This design was run with a modified .lib file in place of the original IHP SG13G2 PDK's. Gate delays, capacitances and power were changed (see the excerpt below), so these are not the results of the original IHP SG13G2. The PDK's .lef, .gds and wire RC files are unchanged.

===== config.mk =====
export PLATFORM = ihp-sg13g2
export DESIGN_NAME = mult_pipe
export DESIGN_NICKNAME = d
export VERILOG_FILES = /design/src/rtl/mult_pipe_pkg.sv /design/src/rtl/mult_pipe_postproc.sv /design/src/rtl/mult_pipe.sv
export SDC_FILE = /design/constraint.sdc
export NUM_CORES = 2
export LEC_CHECK = 0
export BUFFER_PORTS_ARGS = -buffer_cell sg13g2_buf_2
export CAP_MARGIN = 5
export CORE_MARGIN = 20
export CORE_UTILIZATION = 57
export CTS_BUF_LIST = sg13g2_buf_8
export DETAILED_ROUTE_END_ITERATION = 8
export LIB_FILES = /design/modified/sg13g2_stdcell_typ_1p20V_25C.lib
export PLACE_DENSITY = 0.72
export SETUP_SLACK_MARGIN = 0.2
export SLEW_MARGIN = 40
export SYNTH_ARGS = -nofsm -noshare
export SYNTH_HDL_FRONTEND = slang
export SYNTH_SLANG_ARGS = --single-unit

===== constraint.sdc =====
create_clock -name clk -period 8.3 [get_ports clk]
set_clock_uncertainty 0.1 [all_clocks]
set_input_delay 1.245 -clock clk [delete_from_list [all_inputs] [get_ports clk]]
set_output_delay 1.245 -clock clk [all_outputs]
set_load 0.005 [all_outputs]

===== src/rtl/mult_pipe_pkg.sv =====
// Shared constants and helpers for the elastic fixed-point multiplier.
// Latency bounds and the stage that registers the post-processed result.
package mult_pipe_pkg;

  localparam int LAT_MIN = 1;
  localparam int LAT_MAX = 4;

  // Stages past the result stage are pure delay; stages before it hold operands/product.
  function automatic int result_stage(input int latency);
    return (latency >= 3) ? 3 : latency;
  endfunction

endpackage


===== src/rtl/mult_pipe_postproc.sv =====
// Product post-processing: floor shift, slice to BW_OUT, wrap or clamp, overflow flag.
// Purely combinational; no handshake of its own.
module mult_postproc #(
  parameter int BW_BUF = 64,
  parameter int SHIFT  = 0,
  parameter int SAT    = 0,
  parameter int BW_OUT = 32
) (
  input  logic [BW_BUF-1:0] prod,
  input  logic              sgn,
  output logic [BW_OUT-1:0] res,
  output logic              ovf
);

  localparam int BW_R = BW_BUF - SHIFT;
  localparam logic [BW_OUT-1:0] MAX_S = {1'b0, {(BW_OUT-1){1'b1}}};
  localparam logic [BW_OUT-1:0] MIN_S = {1'b1, {(BW_OUT-1){1'b0}}};
  localparam logic [BW_OUT-1:0] MAX_U = '1;

  logic signed [BW_BUF-1:0] sh_s;
  logic        [BW_BUF-1:0] sh_u;
  logic        [BW_BUF-1:0] r;

  // Separate shifts so the signed one stays arithmetic (floor) regardless of the mux.
  assign sh_s = $signed(prod) >>> SHIFT;
  assign sh_u = prod >> SHIFT;
  assign r    = sgn ? sh_s : sh_u;

  generate
    if (BW_OUT >= BW_R) begin : g_fit
      assign res = sgn ? BW_OUT'($signed(r)) : BW_OUT'(r);
      assign ovf = 1'b0;
    end else begin : g_slice
      logic [BW_BUF-BW_OUT:0] top;
      logic                   lost;

      // Dropped MSBs plus out's MSB must all agree for a signed result to be intact.
      assign top  = r[BW_BUF-1:BW_OUT-1];
      assign lost = sgn ? !((&top) || !(|top)) : (|top[BW_BUF-BW_OUT:1]);
      assign ovf  = lost;

      always_comb begin
        res = r[BW_OUT-1:0];
        if ((SAT != 0) && lost) begin
          res = sgn ? (r[BW_BUF-1] ? MIN_S : MAX_S) : MAX_U;
        end
      end
    end
  endgenerate

endmodule


===== src/rtl/mult_pipe.sv =====
// Elastic pipelined multiplier with per-operand signedness, LSB drop and wrap/saturate output.
// LATENCY register stages, 1 result/cycle; any empty stage fills while downstream stalls.
module mult_pipe
  import mult_pipe_pkg::*;
#(
  parameter int BW_INPUT0 = 32,
  parameter int BW_INPUT1 = 32,
  parameter int SIGNED0   = 0,
  parameter int SIGNED1   = 0,
  parameter int BW_OUT    = 32,
  parameter int SHIFT     = 0,
  parameter int SAT       = 0,
  parameter int LATENCY   = 2
) (
  input  logic                 clk,
  input  logic                 rst,
  input  logic                 in_valid,
  output logic                 in_ready,
  input  logic [BW_INPUT0-1:0] in0,
  input  logic [BW_INPUT1-1:0] in1,
  output logic                 out_valid,
  input  logic                 out_ready,
  output logic [BW_OUT-1:0]    out,
  output logic                 out_ovf
);

  localparam int   BW_BUF  = BW_INPUT0 + BW_INPUT1;
  localparam int   RES_STG = result_stage(LATENCY);
  localparam logic PSGN    = (SIGNED0 != 0) || (SIGNED1 != 0);

  generate
    if (LATENCY < LAT_MIN || LATENCY > LAT_MAX) begin : g_bad_latency
      $error("mult_pipe: LATENCY must be 1..4");
    end
    if (SHIFT < 0 || SHIFT >= BW_BUF) begin : g_bad_shift
      $error("mult_pipe: SHIFT must be below BW_INPUT0+BW_INPUT1");
    end
  endgenerate

  logic [LATENCY:1]   vld;
  logic [LATENCY:1]   vin;
  logic [LATENCY:1]   ld;
  logic [LATENCY+1:1] rdy;

  always_comb begin
    vin    = '0;
    vin[1] = in_valid;
    for (int i = 2; i <= LATENCY; i++) vin[i] = vld[i-1];
  end

  // A stage can load if any stage from it to the output is empty, or the consumer takes the head.
  always_comb begin
    rdy = '0;
    for (int i = 1; i <= LATENCY + 1; i++) begin
      rdy[i] = out_ready;
      for (int j = i; j <= LATENCY; j++) begin
        if (!vld[j]) rdy[i] = 1'b1;
      end
    end
  end

  assign ld = vin & rdy[LATENCY:1];

  always_ff @(posedge clk) begin
    if (rst) begin
      vld <= '0;
    end else begin
      for (int i = 1; i <= LATENCY; i++) begin
        if (rdy[i]) vld[i] <= vin[i];
      end
    end
  end

  logic [BW_INPUT0-1:0] m_a;
  logic [BW_INPUT1-1:0] m_b;

  generate
    if (LATENCY == 1) begin : g_opr_comb
      assign m_a = in0;
      assign m_b = in1;
    end else begin : g_opr_reg
      logic [BW_INPUT0-1:0] a_q;
      logic [BW_INPUT1-1:0] b_q;
      always_ff @(posedge clk) begin
        if (rst) begin
          a_q <= '0;
          b_q <= '0;
        end else if (ld[1]) begin
          a_q <= in0;
          b_q <= in1;
        end
      end
      assign m_a = a_q;
      assign m_b = b_q;
    end
  endgenerate

  // One extra MSB per operand lets a single signed multiply cover every signedness mix.
  logic signed [BW_INPUT0:0]   a_x;
  logic signed [BW_INPUT1:0]   b_x;
  logic signed [BW_BUF-1:0]    a_w;
  logic signed [BW_BUF-1:0]    b_w;
  logic        [BW_BUF-1:0]    prod;
  logic        [BW_BUF-1:0]    pp_in;
  logic        [BW_OUT-1:0]    pp_res;
  logic                        pp_ovf;

  assign a_x  = {(SIGNED0 != 0) & m_a[BW_INPUT0-1], m_a};
  assign b_x  = {(SIGNED1 != 0) & m_b[BW_INPUT1-1], m_b};
  assign a_w  = BW_BUF'(a_x);
  assign b_w  = BW_BUF'(b_x);
  assign prod = a_w * b_w;

  generate
    if (LATENCY >= 3) begin : g_prod_reg
      logic [BW_BUF-1:0] p_q;
      always_ff @(posedge clk) begin
        if (rst)        p_q <= '0;
        else if (ld[2]) p_q <= prod;
      end
      assign pp_in = p_q;
    end else begin : g_prod_comb
      assign pp_in = prod;
    end
  endgenerate

  mult_postproc #(
    .BW_BUF (BW_BUF),
    .SHIFT  (SHIFT),
    .SAT    (SAT),
    .BW_OUT (BW_OUT)
  ) u_postproc (
    .prod (pp_in),
    .sgn  (PSGN),
    .res  (pp_res),
    .ovf  (pp_ovf)
  );

  logic [BW_OUT-1:0] res_q;
  logic              ovf_q;

  always_ff @(posedge clk) begin
    if (rst) begin
      res_q <= '0;
      ovf_q <= 1'b0;
    end else if (ld[RES_STG]) begin
      res_q <= pp_res;
      ovf_q <= pp_ovf;
    end
  end

  generate
    if (LATENCY == 4) begin : g_delay
      logic [BW_OUT-1:0] d_q;
      logic              d_ovf;
      always_ff @(posedge clk) begin
        if (rst) begin
          d_q   <= '0;
          d_ovf <= 1'b0;
        end else if (ld[4]) begin
          d_q   <= res_q;
          d_ovf <= ovf_q;
        end
      end
      assign out     = d_q;
      assign out_ovf = d_ovf;
    end else begin : g_no_delay
      assign out     = res_q;
      assign out_ovf = ovf_q;
    end
  endgenerate

  assign out_valid = vld[LATENCY];
  assign in_ready  = rdy[1];

endmodule

===== ihp-sg13g2_excerpts/config.mk =====
# Excerpt of ihp-sg13g2/config.mk
# A value set with ?= is a default, which the design's own settings replace.
export DONT_USE_CELLS += \
sg13g2_lgcp_1 \
sg13g2_sighold \
sg13g2_slgcp_1 \
sg13g2_dfrbp_2
export MIN_ROUTING_LAYER    ?= Metal2
export MAX_ROUTING_LAYER    ?= Metal5

===== ihp-sg13g2_excerpts/tech.lef =====
# Excerpt of ihp-sg13g2/lef/sg13g2_tech.lef
LAYER Metal1
  TYPE ROUTING ;
  DIRECTION HORIZONTAL ;
  PITCH 0.42 ;
  WIDTH 0.16 ;
END Metal1
LAYER Metal2
  TYPE ROUTING ;
  DIRECTION VERTICAL ;
  PITCH 0.48 ;
  WIDTH 0.20 ;
END Metal2
LAYER Metal3
  TYPE ROUTING ;
  DIRECTION HORIZONTAL ;
  PITCH 0.42 ;
  WIDTH 0.20 ;
END Metal3
LAYER Metal4
  TYPE ROUTING ;
  DIRECTION VERTICAL ;
  PITCH 0.48 ;
  WIDTH 0.20 ;
END Metal4
LAYER Metal5
  TYPE ROUTING ;
  DIRECTION HORIZONTAL ;
  PITCH 0.42 ;
  WIDTH 0.20 ;
END Metal5
# Excerpt of ihp-sg13g2/lef/sg13g2_stdcell.lef
SITE CoreSite
  CLASS CORE ;
  SIZE 0.48 BY 3.78 ;
END CoreSite

===== ihp-sg13g2_excerpts/setRC.tcl =====
# Excerpt of ihp-sg13g2/setRC.tcl
# Resistance in kohm and capacitance in pF, per um of wire. Final timing uses extracted values instead.
set_layer_rc -layer Metal2 -resistance 2.53519E-03 -capacitance 1.69121E-04
set_layer_rc -layer Metal3 -resistance 1.54329E-03 -capacitance 1.82832E-04
set_layer_rc -layer Metal4 -resistance 6.31424E-04 -capacitance 1.66454E-04
set_layer_rc -layer Metal5 -resistance 6.84051E-04 -capacitance 8.57431E-05
set_wire_rc -signal -resistance 2.07259E-03 -capacitance 1.73072E-04
set_wire_rc -clock -resistance 2.48603E-03 -capacitance 1.44812E-04

===== ihp-sg13g2_excerpts/modified/cells.lib =====
/* Modified .lib (not the original IHP SG13G2 values) */
/* An excerpt, not the whole library; the values are the modified ones that the flow read. It holds,
   for a selection of cell families, the type with the most instances after synthesis. Some cells of
   the worst setup path after synthesis are included. Some of that path's arcs have their delay
   table, with only the index points near the path's slews and loads. Of an arc's conditions, only
   those that set its delay on the path are kept. Further tables are examples, with their first few
   index points only. Everything else is left out. */
/* /design/modified/sg13g2_stdcell_typ_1p20V_25C.lib (modified) */
library (sg13g2_stdcell_typ_1p20V_25C) {
  delay_model : table_lookup;
  capacitive_load_unit (1,pf);
  leakage_power_unit : "1pW";
  time_unit : "1ns";
  voltage_unit : "1V";
  nom_voltage : 1.2;
  power_lut_template (POWER_7x7ds1) {
    variable_1 : input_transition_time;
    variable_2 : total_output_net_capacitance;
  }
  lu_table_template (TIMING_DELAY_7x7ds1) {
    variable_1 : input_net_transition;
    variable_2 : total_output_net_capacitance;
  }
  cell (sg13g2_a21oi_1) {
    area : 9.072;
    cell_leakage_power : 78.9891;
    pin (Y) {
      direction : "output";
      function : "!((A1*A2)+B1)";
    }
    pin (A1) {
      direction : "input";
      capacitance : 0.00262211;
    }
    pin (A2) {
      direction : "input";
      capacitance : 0.00265306;
    }
    pin (B1) {
      direction : "input";
      capacitance : 0.00250411;
    }
  }
  cell (sg13g2_a22oi_1) {
    area : 10.8486;
    pin (Y) {
      direction : "output";
      function : "!((A1*A2)+(B1*B2))";
      timing () {
        related_pin : "B2";
        timing_sense : negative_unate;
        timing_type : combinational;
        when : "(A1 * !A2)";
        cell_rise (TIMING_DELAY_7x7ds1) {
          index_1 ("0.0186, 0.0966, 0.174");
          index_2 ("0.001, 0.0234");
          values ( \
            "0.0439891, 0.163163", \
            "0.0690465, 0.194988", \
            "0.0849601, 0.225332" \
          );
        }
      }
    }
    pin (A1) {
      direction : "input";
      capacitance : 0.00270014;
    }
    pin (A2) {
      direction : "input";
      capacitance : 0.00269325;
    }
    pin (B1) {
      direction : "input";
      capacitance : 0.00264295;
    }
    pin (B2) {
      direction : "input";
      capacitance : 0.00262339;
    }
  }
  cell (sg13g2_and2_1) {
    area : 9.072;
    cell_leakage_power : 112.84;
    pin (X) {
      direction : "output";
      function : "(A*B)";
      timing () {
        related_pin : "A";
        timing_sense : positive_unate;
        timing_type : combinational;
        cell_rise (TIMING_DELAY_7x7ds1) {
          index_1 ("0.0186, 0.0966");
          index_2 ("0.001, 0.0234, 0.039");
          values ( \
            "0.0590048, 0.120223, 0.159119", \
            "0.0876536, 0.149738, 0.188566" \
          );
        }
      }
    }
    pin (A) {
      direction : "input";
      capacitance : 0.00205947;
    }
    pin (B) {
      direction : "input";
      capacitance : 0.00205426;
    }
  }
  cell (sg13g2_buf_1) {
    area : 7.2576;
    cell_leakage_power : 87.1504;
    pin (X) {
      direction : "output";
      function : "A";
    }
    pin (A) {
      direction : "input";
      capacitance : 0.00199178;
    }
  }
  cell (sg13g2_buf_8) {
    area : 23.5872;
    pin (X) {
      direction : "output";
      function : "A";
      timing () {
        related_pin : "A";
        timing_sense : positive_unate;
        timing_type : combinational;
        cell_rise (TIMING_DELAY_7x7ds1) {
          index_1 ("0.0186, 0.0966");
          index_2 ("0.001, 0.1872");
          values ( \
            "0.0676032, 0.15574", \
            "0.113351, 0.202911" \
          );
        }
      }
    }
    pin (A) {
      direction : "input";
      capacitance : 0.00753789;
    }
  }
  cell (sg13g2_dfrbpq_1) {
    area : 48.9888;
    cell_leakage_power : 520.726;
    pin (Q) {
      direction : "output";
      function : "IQ";
      timing () {
        related_pin : "CLK";
        timing_sense : non_unate;
        timing_type : rising_edge;
        cell_rise (TIMING_DELAY_7x7ds1) {
          index_1 ("0.0186, 0.0966, 0.174");
          index_2 ("0.001, 0.0234");
          values ( \
            "0.140681, 0.1994", \
            "0.174495, 0.233732", \
            "0.197597, 0.256725" \
          );
        }
      }
    }
    pin (CLK) {
      direction : "input";
      capacitance : 0.00213265;
    }
    pin (D) {
      direction : "input";
      capacitance : 0.00109311;
    }
    pin (RESET_B) {
      direction : "input";
      capacitance : 0.00391673;
    }
    ff (IQ,IQN) {
      clear : "RESET_B'";
      clocked_on : "CLK";
      next_state : "D";
    }
  }
  cell (sg13g2_inv_1) {
    area : 5.4432;
    cell_leakage_power : 44.7323;
    pin (Y) {
      direction : "output";
      function : "!(A)";
      timing () {
        related_pin : "A";
        timing_sense : negative_unate;
        timing_type : combinational;
        cell_rise (TIMING_DELAY_7x7ds1) {
          index_1 ("0.0186, 0.0966, 0.174");
          index_2 ("0.001, 0.0234");
          values ( \
            "0.0252946, 0.104423", \
            "0.0489951, 0.156676", \
            "0.0608349, 0.198067" \
          );
        }
      }
    }
    pin (A) {
      direction : "input";
      capacitance : 0.00226529;
    }
  }
  cell (sg13g2_mux2_1) {
    area : 18.144;
    cell_leakage_power : 317.777;
    pin (X) {
      direction : "output";
      function : "(!S*A0)+(S*A1)";
      timing () {
        related_pin : "S";
        timing_sense : negative_unate;
        timing_type : combinational;
        when : "(A0 * !A1)";
        cell_fall (TIMING_DELAY_7x7ds1) {
          index_1 ("0.0186, 0.0966");
          index_2 ("0.001, 0.0234, 0.039");
          values ( \
            "0.182961, 0.270183, 0.317871", \
            "0.227029, 0.314156, 0.362005" \
          );
        }
      }
    }
    pin (A0) {
      direction : "input";
      capacitance : 0.00269713;
    }
    pin (A1) {
      direction : "input";
      capacitance : 0.00279807;
    }
    pin (S) {
      direction : "input";
      capacitance : 0.0048988;
    }
  }
  cell (sg13g2_nand2_1) {
    area : 7.2576;
    cell_leakage_power : 84.4954;
    pin (Y) {
      direction : "output";
      function : "!(A*B)";
      internal_power () {
        related_pin : "B";
        rise_power (POWER_7x7ds1) {
          index_1 ("0.0186, 0.0966");
          index_2 ("0.001, 0.0234, 0.039");
          values ( \
            "0.00130434, 0.001403, 0.00138649", \
            "0.00120234, 0.00131197, 0.00131545" \
          );
        }
      }
    }
    pin (A) {
      direction : "input";
      capacitance : 0.00256848;
    }
    pin (B) {
      direction : "input";
      capacitance : 0.00265053;
    }
  }
  cell (sg13g2_nand4_1) {
    area : 10.8864;
    pin (Y) {
      direction : "output";
      function : "!(A*B*C*D)";
      timing () {
        related_pin : "B";
        timing_sense : negative_unate;
        timing_type : combinational;
        cell_fall (TIMING_DELAY_7x7ds1) {
          index_1 ("0.0966, 0.174");
          index_2 ("0.001, 0.0234");
          values ( \
            "0.15828, 0.458397", \
            "0.188324, 0.5079" \
          );
        }
      }
    }
    pin (A) {
      direction : "input";
      capacitance : 0.00255522;
    }
    pin (B) {
      direction : "input";
      capacitance : 0.0026792;
    }
    pin (C) {
      direction : "input";
      capacitance : 0.00269587;
    }
    pin (D) {
      direction : "input";
      capacitance : 0.00266941;
    }
  }
  cell (sg13g2_nor2_1) {
    area : 7.2576;
    cell_leakage_power : 58.0465;
    pin (Y) {
      direction : "output";
      function : "!(A+B)";
    }
    pin (A) {
      direction : "input";
      capacitance : 0.00270621;
    }
    pin (B) {
      direction : "input";
      capacitance : 0.00259796;
    }
  }
  cell (sg13g2_nor4_2) {
    area : 21.7728;
    pin (Y) {
      direction : "output";
      function : "!(A+B+C+D)";
      timing () {
        related_pin : "C";
        timing_sense : negative_unate;
        timing_type : combinational;
        cell_rise (TIMING_DELAY_7x7ds1) {
          index_1 ("0.0966, 0.174");
          index_2 ("0.001, 0.0468");
          values ( \
            "0.148563, 0.506491", \
            "0.169093, 0.537823" \
          );
        }
      }
    }
    pin (A) {
      direction : "input";
      capacitance : 0.0051254;
    }
    pin (B) {
      direction : "input";
      capacitance : 0.00508827;
    }
    pin (C) {
      direction : "input";
      capacitance : 0.00504813;
    }
    pin (D) {
      direction : "input";
      capacitance : 0.00492523;
    }
  }
  cell (sg13g2_o21ai_1) {
    area : 9.072;
    cell_leakage_power : 136.771;
    pin (Y) {
      direction : "output";
      function : "!((A1+A2)*B1)";
      timing () {
        related_pin : "A1";
        timing_sense : negative_unate;
        timing_type : combinational;
        cell_rise (TIMING_DELAY_7x7ds1) {
          index_1 ("0.0186, 0.0966");
          index_2 ("0.001, 0.0234");
          values ( \
            "0.0855571, 0.286243", \
            "0.122046, 0.327721" \
          );
        }
      }
      internal_power () {
        related_pin : "B1";
        rise_power (POWER_7x7ds1) {
          index_1 ("0.0186, 0.0966, 0.174");
          index_2 ("0.001, 0.0234, 0.039");
          values ( \
            "0.00122556, 0.00159721, 0.00159169", \
            "0.00111457, 0.0014264, 0.00145461", \
            "0.00122187, 0.00132172, 0.0014204" \
          );
        }
      }
    }
    pin (A1) {
      direction : "input";
      capacitance : 0.00232637;
    }
    pin (A2) {
      direction : "input";
      capacitance : 0.00230501;
    }
    pin (B1) {
      direction : "input";
      capacitance : 0.00221464;
    }
  }
  cell (sg13g2_or2_1) {
    area : 9.072;
    cell_leakage_power : 82.7244;
    pin (X) {
      direction : "output";
      function : "(A+B)";
    }
    pin (A) {
      direction : "input";
      capacitance : 0.001975;
    }
    pin (B) {
      direction : "input";
      capacitance : 0.0018377;
    }
  }
  cell (sg13g2_or4_1) {
    area : 14.5152;
    pin (X) {
      direction : "output";
      function : "(A+B+C+D)";
      timing () {
        related_pin : "D";
        timing_sense : positive_unate;
        timing_type : combinational;
        cell_fall (TIMING_DELAY_7x7ds1) {
          index_1 ("0.0966, 0.174");
          index_2 ("0.001, 0.0234");
          values ( \
            "0.21988, 0.334821", \
            "0.251523, 0.36699" \
          );
        }
      }
    }
    pin (A) {
      direction : "input";
      capacitance : 0.00207028;
    }
    pin (B) {
      direction : "input";
      capacitance : 0.00199772;
    }
    pin (C) {
      direction : "input";
      capacitance : 0.00197151;
    }
    pin (D) {
      direction : "input";
      capacitance : 0.00190583;
    }
  }
  cell (sg13g2_tiehi) {
    area : 7.2576;
    cell_leakage_power : 78.9699;
    pin (L_HI) {
      direction : "output";
      function : "1";
    }
  }
  cell (sg13g2_xnor2_1) {
    area : 14.5152;
    cell_leakage_power : 130.494;
    pin (Y) {
      direction : "output";
      function : "!(A^B)";
      timing () {
        related_pin : "A";
        timing_sense : non_unate;
        timing_type : combinational;
        cell_rise (TIMING_DELAY_7x7ds1) {
          index_1 ("0.0186, 0.0966");
          index_2 ("0.001, 0.0234");
          values ( \
            "0.0576599, 0.1976", \
            "0.0868541, 0.231698" \
          );
        }
      }
      internal_power () {
        related_pin : "B";
        rise_power (POWER_7x7ds1) {
          index_1 ("0.0186, 0.0966");
          index_2 ("0.001, 0.0234");
          values ( \
            "0.00453416, 0.00451531", \
            "0.00434196, 0.00443182" \
          );
        }
      }
    }
    pin (A) {
      direction : "input";
      capacitance : 0.00410391;
    }
    pin (B) {
      direction : "input";
      capacitance : 0.00371447;
    }
  }
}

The following results are with the modified .lib, not the original.
# Word-level counts from Yosys, hierarchy flattened
# Cells that the tools add are included.
# classes
n_bitwise,1
multipliers,1
reduce_logical,1
n_mux,3
# op_table
operator,count
$mul 32x32->64,1
$reduce_or 32->1,1
$mux 1,3
$and 2x2->2,1
# word_totals
elab_cells,12
out_inout_bits,35
regBits,99
input_bits,68

# Depth between registers and ports, before layout
# depth
ltp_word,3
depth_mapped,48
mapped_depth_nobuf,31

# Hierarchy
# A second synthesis with hierarchy kept.
# unflattened
cells_unflattened,9180
hier_area_um2,101988.4
# modules_own_cells
module,cells_each,n_inst,seq_area_each_um2,area_per_inst_um2
mult_pipe,9124,1,4849.9,101449.6
mult_postproc,56,1,0.0,538.9

# Least setup slack after synthesis
# Ideal clock, no wire load.
# synth_path
path_type,register -> register
start,register g_opr_reg.a_q[1]
end,register ovf_q (netlist: out_ovf)
required_time_ns,8.082
stages_incl_launch_ff,41
arrival_ns,5.624
period_less_slack_ns,5.842
setup_ns,0.118
slack_ns,2.458
path_buffers,11
cell_sequence,dfrbpq_1 buf_8 buf_8 buf_16 nand2_1 xnor2_1 xnor2_1 buf_1 mux2_1 a22oi_1 nand3_1 buf_1 a22oi_1 o21ai_1 buf_2 or4_1 nand4_1 buf_8 (+5 left out) buf_4 o21ai_1 buf_2 nand2_2 buf_8 nand2_2 or2_1 nand4_1 or4_1 nor4_2 nand4_1 nor4_2 nand4_1 nor4_2 nand4_1 or4_1 nor4_2 a221oi_1
# synth_between
elab_chain_cells,2
# synth_rtl
element,line_no,text
"start, declared",mult_pipe.sv:82,logic [BW_INPUT0-1:0] a_q;
"start signal, assigned",mult_pipe.sv:89,a_q <= in0;
$mul 32x32->64,mult_pipe.sv:112,assign prod = a_w * b_w;
$reduce_or 32->1,mult_pipe_postproc.sv:39,assign lost = sgn ? !((&top) || !(|top)) : (|top[BW_BUF-BW_OUT:1]);
"end signal, assigned",mult_pipe.sv:148,ovf_q <= pp_ovf;
"end, declared",mult_pipe.sv:140,logic ovf_q;
# No other way between the ends.
# A chain may end at the register's enable or synchronous reset.

# Final worst setup path
# layout_path
start,register g_opr_reg.a_q[11]
end,register ovf_q (netlist: out_ovf)
# The elaborated chain is that of the path after synthesis.

# Use of the excerpt's cells after synthesis
# synth_cell_usage
cell,count,total_area_um2
nand2_1,1680,12192.8
xnor2_1,1350,19595.5
o21ai_1,834,7566.0
buf_1,735,5334.3
a21oi_1,576,5225.5
nor2_1,481,3490.9
nand4_1,327,3559.9
a22oi_1,306,3319.7
buf_8,293,6911.0
and2_1,228,2068.4
or2_1,219,1986.8
inv_1,190,1034.2
dfrbpq_1,99,4849.9
mux2_1,43,780.2
or4_1,26,377.4
nor4_2,15,326.6
tiehi,1,7.3
types not in the excerpt (28),2300,29139.3
all cells,9703,107765.6

# Worst setup path after synthesis, arc by arc
# Ideal clock, no wire load.
# synth_path_start
path_type,register -> register
launch_clk_at_ns,0.0000
# synth_path_arcs
cell,pins,edges,input_transition_ns,load_pF,cell_delay_ns
dfrbpq_1,CLK to Q,rise to rise,0.0000,0.0077,0.1500
buf_8,A to X,rise to rise,0.0385,0.0104,0.0837
buf_8,A to X,rise to rise,0.0240,0.0401,0.0893
buf_16,A to X,rise to rise,0.0405,0.0358,0.0889
nand2_1,B to Y,rise to fall,0.0289,0.0041,0.0837
xnor2_1,A to Y,fall to rise,0.0646,0.0037,0.0923
xnor2_1,B to Y,rise to rise,0.0715,0.0020,0.0986
buf_1,A to X,rise to rise,0.0594,0.0158,0.1339
mux2_1,S to X,rise to fall,0.0898,0.0026,0.2293
a22oi_1,B2 to Y,fall to rise,0.0457,0.0050,0.0741
nand3_1,A to Y,rise to fall,0.0745,0.0020,0.1115
buf_1,A to X,fall to fall,0.0840,0.0078,0.1177
(+17 left out),-,-,-,-,-
or2_1,A to X,rise to rise,0.0798,0.0028,0.1199
nand4_1,D to Y,rise to fall,0.0345,0.0018,0.1545
or4_1,D to X,fall to fall,0.1090,0.0052,0.2464
nor4_2,A to Y,fall to rise,0.0652,0.0028,0.1767
nand4_1,B to Y,rise to fall,0.1286,0.0052,0.2282
nor4_2,A to Y,fall to rise,0.1718,0.0026,0.2096
nand4_1,A to Y,rise to fall,0.1177,0.0050,0.1996
nor4_2,C to Y,fall to rise,0.1727,0.0028,0.1830
nand4_1,B to Y,rise to fall,0.1313,0.0019,0.1846
or4_1,C to X,fall to fall,0.1196,0.0051,0.2828
nor4_2,B to Y,fall to rise,0.0651,0.0025,0.1687
a221oi_1,B1 to Y,rise to fall,0.1136,0.0011,0.0739
# synth_path_end
arrival_ns,5.6240
required_time_ns,8.0822
slack_ns,2.4582

The following results are with the modified .lib, not the original.
==> run metrics <==
outcome=finished, violations left; failing checks=fanout limit; Netlist Area Pre-Place=about 110000 µm²; Metal4 Usage GRT=less than 1%; GR peak layer=Metal2; DR DRC count=0; Post-DP HPWL=between 150000 and 200000 µm; crit share post-route=91.0%; Total Nets Final=9082; relative slew slack=a little over three fifths; total gr overflow=0; Metal3 usage=between 20% and 30%; Crit Path Class=reg -> reg; max-cap check violation count=0; gr usage total=around an eighth; Initial Util=between 50 and 60%; die area=approximately 230000 µm²; WP data arrival=approximately 7.7 ns; Slowest-stage cell, CP=or4_1; Netlist cell types=45; CTS Sinks=99; number of global-route vias before repair=about 55000; Post-Route Utilization=roughly half; clock slew at reported path FFs=about 0.070 ns; die height=between 400 and 500 µm; Startpoint Class=flop; CP Capture Type=flop; drt wl/cell=~26 µm; # diodes=0; Cell Rows=between 100 and 150; Die Width=approximately 470 µm; CTS tree=built; Data required, critical path=~8.4 ns; setup slack, reg-to-reg=~0.75 ns; Post-Route WL=between 200000 and 250000 µm; DR vias/cell=6.59; core footprint=between 150000 and 200000 µm²; Seq cells post-synth=slightly below 100; VDD IR max=about 0.0028 V; Root Driver=buf_8; Well Taps=0; Synth area leaders=xnor2_1, nand2_1, o21ai_1, buf_8, xor2_1; f_max=roughly 0.13 GHz; CP Max Fanout=8; Tightest Pin Transition=roughly 0.93 ns; Yosys top cell by area=xnor2_1; hold crit path type=reg -> reg; clock buffer count from CTS=17; Setup violations, final=0; max-fanout violation count=1; final hold vios=0; cell with the most instances after synthesis=nand2_1; Hold-fix buffers, CTS=0; setup TNS=0 ns; RR Endpoint=out_ovf; Min-Delay Endpoint=out_ovf; max incr delay on CP=about 0.42 ns; first-pass GRT wire length=351000 µm; Pwr Density=around 26 nW/µm²; I/O Buffers=102; Iteration-0 DRC Markers=slightly above 4000; H-tree depth=4; R2R Path Start=g_opr_reg.a_q[11]; start point of the worst hold path=out_ovf; syn avg cell area=11.1 µm²; Metal2 Resource Use GR=29.4%; dominant synthesized flop cell=dfrbpq_1; Worst-Skew Late Latency=between 0.3 and 0.4 ns; routed via count=59500; RSZ-0062 raised after global routing=false; Cells after Synth=slightly below 10000; R2R depth=36; Synth top area share=18.2%; Tmin final=roughly 7.6 ns; static leakage=roughly 7600 nW; WHS Path Cells=2; I/O Pins=between 100 and 150; Seq/Total Area, Yosys=between 4 and 5%; synth warn=1; max-slew violations=0; initial antenna violation count=0; Final ANT Viol Nets=0; Clock Path Buffers=2; layout cell share with drive strength beyond 1=under 10%; gpl congestion=0.509; Synth top cells by count=nand2_1, xnor2_1, o21ai_1; DR pass1 iterations=5; synthesis-to-finish area growth=-12.4%; largest net degree at the start of global routing=17
[worst max-delay path: cells and delay by family (launching register included)]
family          cells  cell delay [ns]
xor+xnor            7             1.18
flops               1             0.20
simple gates       13             3.29
buf+inv             7             1.39
compound gates      9             1.25
[cells by family after synthesis]
logic type / Yosys count / synth area share, %
mux: 45 / 0.761
xor+xnor: 1813 / 24.4
simple gates: 3901 / 31.1
buf+inv: 1780 / 20.1
other cells: 1 / 0.00673
compound gates: 2064 / 19.2
flops: 99 / 4.50
[per-layer routing]
metal	part of all wire, %	vias up	wire (µm)
Metal5	0.19	-	447
Metal4	7.3	58	16800
Metal2	47	27000	107000
Metal3	46	2409	106000
Metal1	-	30100	-
[state kept, by name (all words and copies together), names as in the netlist]
| signal | flops |
|---|---|
| out_ovf | 1 |
| vld | 2 |
| g_opr_reg.b_q | 32 |
| out | 32 |
| g_opr_reg.a_q | 32 |
[metrics by stage]
step | power (W) | instance area (µm²) | setup WS (ns) | std cells | hold WS (ns)
after floorplan | 0.00198 | 108000 | 2.46 | 9801 | 0.163
after global placement | 0.00200 | 93500 | 0.614 | 8953 | 0.168
after detailed placement | 0.00206 | 93500 | 0.407 | 8953 | 0.172
after CTS | 0.00240 | 94000 | 0.366 | 8983 | 0.186
after global routing | 0.00267 | 94400 | 0.157 | 9025 | 0.203
final | 0.00243 | 94400 | 0.749 | 9025 | 0.185
[final cells by class]
type | instances | area [µm²]
inverters | 196 | 1090
fillers | 11700 | 92800
repair buffers | 778 | 5920
tie cells | 99 | 719
clock buffers | 17 | 401
multi-input cells | 7823 | 81300
flip-flops and latches | 99 | 4850
clock inverters | 13 | 70.8
[power breakdown]
group / internal (W) / switching (W)
Combinational: 0.000517 / 0.00116
Sequential: 0.000402 / 0.0000319
Clock: 0.000144 / 0.000169
[layout by cell type, fill, tap and decap left out, types with 5 or more instances in the layout]
cell type,instances
nor2_1,480
nor2_2,17
o21ai_1,834
inv_1,203
buf_1,636
dfrbpq_1,99
nand2b_1,166
nand2_1,1675
or2_1,219
or4_1,26
nand3b_1,27
nand2b_2,6
and3_1,66
a221oi_1,77
mux2_1,43
a21oi_1,576
a22oi_1,306
and4_1,43
xor2_1,463
and2_1,228
a21o_1,262
or3_1,71
nor3_1,119
nand2_2,49
nor4_1,29
tiehi,99
a21oi_2,8
nand4_1,327
inv_2,5
buf_8,18
xnor2_1,1350
nor4_2,15
nor2b_1,111
nor3_2,7
buf_2,141
nand3_1,215
[worst max path at each step]
stage,from,endpoint,slack [ns]
finish,g_opr_reg.a_q[11],out_ovf,0.75
global route,g_opr_reg.a_q[9],out_ovf,0.16
CTS,g_opr_reg.a_q[12],out_ovf,0.37
detailed placement,g_opr_reg.a_q[12],out_ovf,0.41
global placement,g_opr_reg.a_q[12],out_ovf,0.61
floorplan,g_opr_reg.a_q[1],out_ovf,2.46
[what timing repair did]
action / CTS / global route
setup buffers: 0 / 42
setup endpoints to repair: 0 / 1
resized for setup: 0 / 16
Note: power is estimated with default switching activity, not from simulation.
